--- src/rtl/modular_multiplier_interleaved.sv ---
// Interleaved shift-add modular multiplier: y = (a * b) mod Q.
// One multiplier bit is consumed per cycle, MSB first. The accumulator is
// reduced after every doubling and after every addition, so it stays below Q
// and no double-width product is ever formed.
module modular_multiplier_interleaved #(
    parameter int Q  = 12289,
    parameter int K  = $clog2(Q),
    parameter int CW = $clog2(K) + 1
) (
    input  logic         clk,
    input  logic         rst_n,
    input  logic         in_valid,
    output logic         in_ready,
    input  logic [K-1:0] a,
    input  logic [K-1:0] b,
    output logic         out_valid,
    input  logic         out_ready,
    output logic [K-1:0] y
);

    localparam logic [K:0]    Q_EXT     = Q[K:0];
    localparam logic [K-1:0]  Q_K       = Q[K-1:0];
    localparam logic [CW-1:0] CNT_START = CW'(K - 1);

    typedef enum logic [1:0] {
        IDLE,
        BUSY,
        DONE
    } state_t;

    state_t        state_q, state_d;
    logic [K-1:0]  acc_q, acc_d;
    logic [K-1:0]  a_r_q, a_r_d;
    logic [K-1:0]  b_r_q, b_r_d;
    logic [K-1:0]  y_q, y_d;
    logic [CW-1:0] cnt_q, cnt_d;
    logic          in_ready_q, in_ready_d;
    logic          out_valid_q, out_valid_d;

    logic [K-1:0]  a_red, b_red;
    logic [K:0]    dbl;
    logic [K-1:0]  t1;
    logic [K:0]    t2_sum;
    logic [K-1:0]  t2;
    logic          bit_sel;

    // Operand pre-reduction and one shift-add-reduce step; 2^K < 2Q, so a single
    // conditional subtract brings every intermediate back below Q.
    always_comb begin
        a_red   = ({1'b0, a} >= Q_EXT) ? (a - Q_K) : a;
        b_red   = ({1'b0, b} >= Q_EXT) ? (b - Q_K) : b;
        dbl     = {acc_q, 1'b0};
        t1      = (dbl >= Q_EXT) ? (dbl[K-1:0] - Q_K) : dbl[K-1:0];
        bit_sel = b_r_q[cnt_q[CW-2:0]];
        t2_sum  = {1'b0, t1} + (bit_sel ? {1'b0, a_r_q} : '0);
        t2      = (t2_sum >= Q_EXT) ? (t2_sum[K-1:0] - Q_K) : t2_sum[K-1:0];
    end

    // Next-state logic for the controller and datapath registers.
    always_comb begin
        state_d = state_q;
        acc_d   = acc_q;
        a_r_d   = a_r_q;
        b_r_d   = b_r_q;
        y_d     = y_q;
        cnt_d   = cnt_q;
        case (state_q)
            IDLE: begin
                if (in_valid && in_ready_q) begin
                    a_r_d   = a_red;
                    b_r_d   = b_red;
                    acc_d   = '0;
                    cnt_d   = CNT_START;
                    state_d = BUSY;
                end
            end
            BUSY: begin
                acc_d = t2;
                if (cnt_q == '0) begin
                    y_d     = t2;
                    state_d = DONE;
                end else begin
                    cnt_d = cnt_q - 1'b1;
                end
            end
            DONE: begin
                if (out_valid_q && out_ready) begin
                    state_d = IDLE;
                end
            end
            default: state_d = IDLE;
        endcase
        in_ready_d  = (state_d == IDLE);
        out_valid_d = (state_d == DONE);
    end

    // State and datapath registers; handshake outputs are registered alongside the state.
    always_ff @(posedge clk or negedge rst_n) begin
        if (!rst_n) begin
            state_q     <= IDLE;
            acc_q       <= '0;
            a_r_q       <= '0;
            b_r_q       <= '0;
            y_q         <= '0;
            cnt_q       <= '0;
            in_ready_q  <= 1'b1;
            out_valid_q <= 1'b0;
        end else begin
            state_q     <= state_d;
            acc_q       <= acc_d;
            a_r_q       <= a_r_d;
            b_r_q       <= b_r_d;
            y_q         <= y_d;
            cnt_q       <= cnt_d;
            in_ready_q  <= in_ready_d;
            out_valid_q <= out_valid_d;
        end
    end

    assign in_ready  = in_ready_q;
    assign out_valid = out_valid_q;
    assign y         = y_q;

endmodule
--- config.mk ---
export PLATFORM = ihp-sg13g2
export DESIGN_NAME = modular_multiplier_interleaved
export DESIGN_NICKNAME = d
export VERILOG_FILES = /design/src/rtl/modular_multiplier_interleaved.sv
export SDC_FILE = /design/constraint.sdc
export NUM_CORES = 1
export LEC_CHECK = 0
export BUFFER_PORTS_ARGS = -buffer_cell sg13g2_buf_2
export CORE_ASPECT_RATIO = 1.1
export CORE_UTILIZATION = 40
export CTS_CLUSTER_DIAMETER = 50
export DETAILED_ROUTE_END_ITERATION = 16
export PLACE_DENSITY = 0.66
export SYNTH_ARGS = -nofsm -noshare
export SYNTH_HDL_FRONTEND = slang
export SYNTH_SLANG_ARGS = --single-unit
--- constraint.sdc ---
create_clock -name clk -period 3.09 [get_ports clk]
set_input_delay 0.927 -clock clk [delete_from_list [all_inputs] [get_ports clk]]
set_output_delay 0.927 -clock clk [all_outputs]
set_load 0.05 [all_outputs]
* Word-level counts from Yosys, hierarchy flattened
Cells that the tools add are included.
** Word-level totals
- Word-level logic and storage cells :: 50
- Bits in writable memories :: 0
- Memories :: 0
- Bits in latches :: 0
- Bits of input ports :: 32
- Register bits :: 65
- Bits in read-only memories :: 0
** Operators by class
- Add/sub/neg operators :: 6
- Reduce and logical (&&, ||, !) cells :: 10
- Divide/modulo/power cells :: 0
- Shifts and indexed selects :: 0
- Multipliers :: 0
- Equal/unequal tests :: 5
- Bitwise logic cells :: 0
- Muxes and demuxes :: 16
- $lt $le $gt $ge :: 5
** Operators with widths (count)
- 2-to-1 mux 14 bit :: 6
- subtractor 14 bit, second input constant :: 4
- >= comparator 15 x 14 -> 1 bit, second input constant :: 2
- >= comparator 14 bit, second input constant :: 2
- one-hot mux 14 bit (2 select lines) :: 1
- adder 14 x 14 -> 15 bit :: 1
- 2-to-1 mux 5 bit :: 2
- one-hot mux 5 bit (2 select lines) :: 1
- 2-to-1 mux 2 bit :: 3
- one-hot mux 2 bit (3 select lines) :: 1
- AND reduction 2 bit :: 3
- logical NOT 5 bit :: 1
- < comparator 4 x 5 -> 1 bit, second input constant :: 1
- subtractor 5 x 1 -> 5 bit, second input constant :: 1
- binary-select mux 1 bit (select 4 bit) :: 1
- == test 2 bit, second input constant :: 2
- logical NOT 2 bit :: 2
- != test 2 bit, second input constant :: 2
- AND reduction 3 bit :: 1
- == test 2 x 1 -> 1 bit, second input constant :: 1
- logical AND 1 bit :: 2
- nonzero test 2 bit :: 1
- 2-to-1 mux 1 bit :: 1

* Depth between registers and ports, before layout
Gate-level depths: netlist (run 1).
- Depth after elaboration :: 7
- Gate-level depth with buffers :: 21

* Worst setup path after synthesis (run 1)
OpenSTA, ideal clock, no wires.
- Kind :: flip-flop to flip-flop
- From :: register acc_q[2]
- To :: register acc_q[11]
- Library setup time :: 0.126 ns
- Buffers on the path :: 5
- Data arrival time :: 2.689 ns
- Setup slack :: 0.275 ns
- Period minus slack after synthesis :: 2.815 ns
- Stages on the path, launching flop included :: 20
- Cells stage by stage :: dfrbpq_1 -> buf_4 -> or4_1 -> buf_2 -> nor3_2 -> a21o_1 -> buf_4 -> and4_1 -> nor3_1 -> a221oi_1 -> nand2_1 -> a221oi_1 -> buf_4 -> mux2_1 -> nor4_2 -> nand3_1 -> buf_4 -> a221oi_1 -> xor2_1 -> o21ai_1
** Between the ends
- Cells in the longest elaborated chain, start to end :: 6
- Elaborated cells on any way between the ends :: 8
- Classes of those cells :: add/sub (3); order compare (2); mux (3)
** RTL lines
- from (decl) :: line 32 : logic [K-1:0] acc_q, acc_d;
- from (signal assigned) :: line 101 : acc_q <= '0;
- from (signal assigned) :: line 110 : acc_q <= acc_d;
- subtractor 14 bit or >= comparator 15 x 14 -> 1 bit (tied branches) :: line 53 : t1 = (dbl >= Q_EXT) ? (dbl[K-1:0] - Q_K) : dbl[K-1:0];
- 2-to-1 mux 14 bit * :: line 53
- adder 14 x 14 -> 15 bit * :: line 55 : t2_sum = {1'b0, t1} + (bit_sel ? {1'b0, a_r_q} : '0);
- subtractor 14 bit or >= comparator 15 x 14 -> 1 bit (tied branches) :: line 56 : t2 = (t2_sum >= Q_EXT) ? (t2_sum[K-1:0] - Q_K) : t2_sum[K-1:0];
- 2-to-1 mux 14 bit * :: line 56
- one-hot mux 14 bit (2 select lines) * :: line 67 : case (state_q)
Every way passes the cells marked *; elsewhere a longest branch is shown, timed or not.
A chain may end at the register's enable or synchronous reset.

* Worst setup path after layout (run 1)
- From :: register acc_q[0]
- To :: register acc_q[6]
Same word-level chain as after synthesis.

==> impl_metrics.yaml, run 1 <==
outcome:
  status: "complete, but fails checks"
  violations: "max-fanout violations"
routing:
  remaining_drc_errors: 0
  drtIter0Drc: 356
  dr.pass1.iters: 4
  ant_nets: 0
  wl_mm: 22.84
  wl_per_cell_um: 24.61
  viasPerCell: 6.593
  vias: 6118
place:
  hpwl_mm: 18.12
  dp_slack_ps: -26.25
  dp_cells: 876
  place_area_sq_mm: 0.01089
  gp_congestion: 0.5140
  portBuffers: 47
setup_path:
  ff2ff_path_depth: 18
  cp-start-kind: "register"
  worstPathArrival_ps: 3130
  worst-endpoint-required_ps: 3260
  end_kind: "register"
  r2r-end: "acc_q[6]"
  startpoint: "acc_q[0]"
  r2r_setup_slack_ps: 130
  rr_startpoint: "acc_q[0]"
  crit_fanout: 6
  critical_path_class: "reg2reg"
floorplanning:
  die_height_um: 204.4
  initial_core_util_pct: 40.83
  dieArea_sq_mm: 0.03862
  ioPinCount: 48
  fp.dieW_um: 189.0
  taps: 0
  rows: 44
  core_sq_mm: 0.02555
clock_tree:
  holdBufCountCts: 0
  cts_buffers: 17
  cts-root-buf: "buf_8"
  clock_latency_ps: 290
  cts_tree: "built"
  clkTransAtPathRegs_ps: 30
  cts_sinks: 64
  h-tree-depth: 4
  cts_buffer_depth: 2
final_layout:
  stdcell_count: 928
  fin_nets: 962
  antenna_cells: 0
  areaGrowthSynthToFinish_pct: 15.08
  post-route-cell-area_sq_mm: 0.01200
  n_fill_cell: 1564
  drive_gt1_share_pct: 12.07
timing:
  drv_fanout: 1
  min_period_ps: 2960
  final_hold_viol_count: 0
  maxSlewHeadroom_pct: 89.50
  postLayoutSetupSlackWorst_ps: 130.1
  clock.fmax_mhz: 337.8
  tightest_slew_ps: 263.3
  slew_viol_final: 0
  clock_skew_ps: 7.879
  fin_crit_sh_pct: 95.79
  finalSetupViolCount: 0
global_routing:
  grt-ovfl-total: 0
  grt_max_degree: 17
  antenna_found_initial: 0
  grt_pass1_vias: 5935
  grt.total_usage_pct: 7.717
  grt_pass1_wl_mm: 35.47
power_and_ir_drop:
  p_leak_nw: 907.9
  power_density_mw_per_mm2: 525.2
  vdd_drop_max_mv: 9.165
synth:
  ys_warn_count: 1
  ys.flop_type: "dfrbpq_1"
  synthesis.area_sq_mm: 0.01043
  synth_largest_area_cell: "dfrbpq_1"
  synthCells: 810
  synth.net_count: 842
  synth_top_area_share_pct: 30.06
  syn_avg_cell_area_sq_um: 12.88
  synth_seq_area_share_pct: 30.06
  synthDistinctLibCells: 35
  synthTopCellsByArea: "dfrbpq_1 30%, o21ai_1 8.5%, nand2_1 8.1%"
  ys_ff_latch: 64
hold_path:
  hold_depth: 2
  hold_start: "y[8]"
  holdPathEnd: "y[8]"
  hold_class: "reg2reg"
job:
  cap_violations: 0
[cells in the final DEF, fill, tap and decap left out, types with 3 or more instances in the layout]
master | Yosys | layout
and4_1 | 6 | 6
nand2_2 | 2 | 4
nand3_1 | 32 | 32
buf_16 | 0 | 16
or3_1 | 8 | 8
a22oi_1 | 21 | 21
nor4_2 | 6 | 9
xor2_1 | 15 | 15
xnor2_1 | 32 | 32
nand3b_1 | 6 | 6
dfrbpq_1 | 64 | 60
and2_1 | 19 | 19
mux2_1 | 15 | 15
nor4_1 | 19 | 16
and3_1 | 4 | 4
or4_1 | 8 | 8
buf_2 | 17 | 63
or2_1 | 16 | 16
a21oi_2 | 3 | 5
a221oi_1 | 19 | 19
nand2_1 | 116 | 114
nand4_1 | 20 | 20
a21oi_1 | 44 | 42
nor2_2 | 1 | 3
o21ai_1 | 98 | 98
nor2b_1 | 23 | 23
buf_1 | 50 | 115
nand2b_1 | 11 | 11
a21o_1 | 20 | 18
nor2_1 | 55 | 53
inv_1 | 26 | 25
dfrbpq_2 | 0 | 4
nor3_1 | 19 | 19
[cell families (layout without fill, tap and decap cells)]
kind of cell | after synthesis | after routing | synth area share, %
compound gates | 205 | 205 | 20.03
xor+xnor | 47 | 47 | 6.541
buf+inv | 105 | 223 | 7.985
flops | 64 | 64 | 30.06
mux | 16 | 16 | 2.975
simple gates | 373 | 373 | 32.41
[power by group]
part | switching (mW) | internal [mW] | total [mW]
sequential | 0.254 | 1.66 | 1.91
combinational | 2.05 | 1.26 | 3.31
clock | 0.306 | 0.773 | 1.08
total | 2.61 | 3.70 | 6.31
[state kept, by name, indices dropped and copies added (netlist names)]
register	count
a_r_q	14
acc_q	14
b_r_q	14
y	14
cnt_q	5
in_ready	1
out_valid	1
state_q	1
[how the worst max path moves through the flow]
stage | endpoint | slack (ps) | depth (start not counted)
floorplan | acc_q[11] | 270 | 19
global placement | acc_q[1] | 40 | 17
detailed placement | acc_q[1] | -30 | 18
CTS | acc_q[1] | 10 | 16
global route | y[6] | -20 | 18
finish | acc_q[6] | 130 | 18
[synth_stat cells (all sizes together) (20+ instances only)]
library cell  number
nor2b             23
o21ai             98
nor3              20
nand3             32
a21oi             47
nor2              56
nand2            118
inv               26
a22oi             21
buf               79
dfrbpq            64
nor4              25
xnor2             32
nand4             20
a21o              20
[repair_timing]
item / in CTS / in global routing
gates cloned: 0 / 0
pin swaps: 0 / 28
setup buffers: 0 / 35
setup endpoints to repair: 5 / 28
gates resized for setup: 2 / 23
[metal layers]
metal,routed length (um),global-route usage [%],vias to the layer above
Metal5,31,0,-
Metal4,1278,0.3014,9
Metal3,10620,13.26,223
Metal1,-,-,3124
Metal2,10910,17.78,2762
[per-stage QoR]
stage                     power (mW)  TNS (ps)  hold slack [ps]  utilization, %
after floorplan                4.227         0            253.4               -
after global placement         4.986         0            271.5           42.62
after detailed placement       4.993    -66.44            275.0           42.62
after CTS                      6.106         0            283.8           45.58
after global routing           6.705    -52.03            293.4           46.99
final                          6.305         0            278.9           46.99
[critical path, cell delays in order, from the launching register on]
cell and delay [ps]:
dfrbpq_1 220, or4_1 240, buf_4 110, buf_8 80, nor4_1 170, a221oi_1 110
o21ai_1 140, o21ai_1 140, a21o_1 170, and2_1 100, a221oi_1 160, buf_2 160
mux2_1 190, nor4_2 120, nand3_1 140, buf_2 120, a221oi_1 180, xnor2_1 190
o21ai_1 80
[final cells by class]
type                            count  area (sq um)  share of cell area (%)
Timing Repair Buffer              180          1444                   12.03
Multi-Input combinational cell    641          6525                   54.35
Sequential cell                    64          3143                   26.18
Inverter                           26         143.3                   1.194
Clock buffer                       17         749.3                   6.242
Note: power is estimated with default switching activity, not from simulation.
==> inputs of run 2 (changes only) <==
--- a/config.mk
+++ b/config.mk
@@ -5,12 +5,15 @@
 export SDC_FILE = /design/constraint.sdc
 export NUM_CORES = 1
 export LEC_CHECK = 0
+export ABC_CLOCK_PERIOD_IN_PS = 3090
 export BUFFER_PORTS_ARGS = -buffer_cell sg13g2_buf_2
 export CORE_ASPECT_RATIO = 1.1
 export CORE_UTILIZATION = 40
 export CTS_CLUSTER_DIAMETER = 50
 export DETAILED_ROUTE_END_ITERATION = 16
 export PLACE_DENSITY = 0.66
+export RECOVER_POWER = 25
 export SYNTH_ARGS = -nofsm -noshare
 export SYNTH_HDL_FRONTEND = slang
 export SYNTH_SLANG_ARGS = --single-unit
+export TNS_END_PERCENT = 10
==> impl_metrics.yaml, run 2 (synthesis gave the netlist of run 1 again) <==
outcome:
  status: "complete, but fails checks"
  violations: "max-fanout violations"
floorplanning:
  fp.dieW_um: 189.0
  rows: 44
  die_height_um: 204.4
  initial_core_util_pct: 40.83
  taps: 0
  dieArea_sq_mm: 0.03862
  ioPinCount: 48
  core_sq_mm: 0.02555
clock_tree:
  cts_buffer_depth: 2
  clock_latency_ps: 290
  clkTransAtPathRegs_ps: 30
  cts-root-buf: "buf_8"
  cts_sinks: 64
  h-tree-depth: 4
  cts_tree: "built"
  cts_buffers: 17
timing:
  final_hold_viol_count: 0
  fin_crit_sh_pct: 95.79
  clock_skew_ps: 7.880
  setup_tns_ps: 0
  maxSlewHeadroom_pct: 89.49
  clock.fmax_mhz: 337.9
  tightest_slew_ps: 263.4
  finalSetupViolCount: 0
  slew_viol_final: 0
  hold_ws_ps: 278.9
  drv_fanout: 1
  min_period_ps: 2960
power_and_ir_drop:
  power_density_mw_per_mm2: 525.2
  vdd_drop_max_mv: 9.163
  p_leak_nw: 907.8
final_layout:
  layout_common_cells: "116 x buf_1, 114 x nand2_1, 98 x o21ai_1"
  antenna_cells: 0
  drive_gt1_share_pct: 11.96
  final_util_pct: 46.98
  n_fill_cell: 1565
  areaGrowthSynthToFinish_pct: 15.06
  fin_nets: 962
  multi_input_area_sq_mm: 0.006525
  mostFrequentLayoutCell: "buf_1"
  seqCellArea_sq_mm: 0.003143
job:
  cap_violations: 0
routing:
  vias: 6114
  viasPerCell: 6.588
  wirelength_metal2_mm: 10.90
  remaining_drc_errors: 0
  drtIter0Drc: 355
  metal4_length_mm: 1.267
  wl_per_cell_um: 24.59
  dr.pass1.iters: 4
  wl_metal3_mm: 10.62
  ant_nets: 0
  wl_mm: 22.82
setup_path:
  worst-endpoint-required_ps: 3260
  worstPathCellList: "or4_1 > buf_4 > buf_8 > nor4_1 > a221oi_1 > o21ai_1 > o21ai_1 > a21o_1 > and2_1 > a221oi_1 > buf_2 > mux2_1 > nor4_2 > nand3_1 > buf_2 > a221oi_1 > xnor2_1 > o21ai_1"
  worstPathArrival_ps: 3130
  critPathMaxStageDelay_ps: 240
  critical_path_class: "reg2reg"
  slowest_stage: "or4_1"
  cp-start-kind: "register"
  end_kind: "register"
  crit_fanout: 6
global_routing:
  grt.total_usage_pct: 7.717
  grt-ovfl-total: 0
  grt_max_degree: 17
  antenna_found_initial: 0
  grt_pass1_vias: 5935
  grt_pass1_wl_mm: 35.47
hold_path:
  hold_class: "reg2reg"
place:
  portBuffers: 47
  gp_congestion: 0.5140
  hpwl_mm: 18.12
## run 2: critical path, delay by kind of cell (launching register included)
family / cells / cell delay, ps
compound gates: 7 / 980
flops: 1 / 220
buf+inv: 4 / 470
mux: 1 / 190
xor+xnor: 1 / 190
simple gates: 5 / 770
## run 2: area by class of cell
class                   count  area share, %
repair buffers            180          12.02
flip-flops and latches     64          26.18
multi-input cells         641          54.36
clock buffers              17          6.243
inverters                  26          1.194
## run 2: metal layers
metal | part of all wire (%) | vias up | global-route usage [%]
Metal1 | - | 3124 | -
Metal2 | 48 | 2761 | 17.78
Metal3 | 47 | 220 | 13.26
Metal4 | 5.6 | 9 | 0.3014
Metal5 | 0.13 | - | 0
## run 2: final timing paths
| path | from | end | slack, ps | cells after the start |
|---|---|---|---|---|
| max | acc_q[0] | acc_q[6] | 130 | 18 |
| min | y[8] | y[8] | 280 | 2 |
| max reg2reg | acc_q[0] | acc_q[6] | 130 | 18 |
| min reg2reg | y[8] | y[8] | 280 | 2 |
| max in group asynchronous | rst_n | y[13] | 1480 | 4 |
| min in group asynchronous | rst_n | acc_q[0] | 990 | 1 |
## run 2: report_power, final
group	switching (mW)	internal, mW	total (mW)
registers	0.254	1.66	1.91
logic	2.05	1.26	3.31
clock network	0.307	0.773	1.08
## run 2: stage by stage
step	cell area, sq um	std cells	power [mW]	worst slack [ps]
after floorplan	10430	810	4.227	274.7
after global placement	10890	876	4.986	40.12
after detailed placement	10890	876	4.993	-26.25
after CTS	11640	893	6.106	10.81
after global routing	12000	928	6.705	-23.03
final	12000	928	6.304	130.2
## run 2: repair_timing
item	4_1_cts	5_1_grt
setup buffers	0	35
setup endpoints to repair	5	28
hold buffers	0	0
pin swaps	0	28
resized for setup	2	23
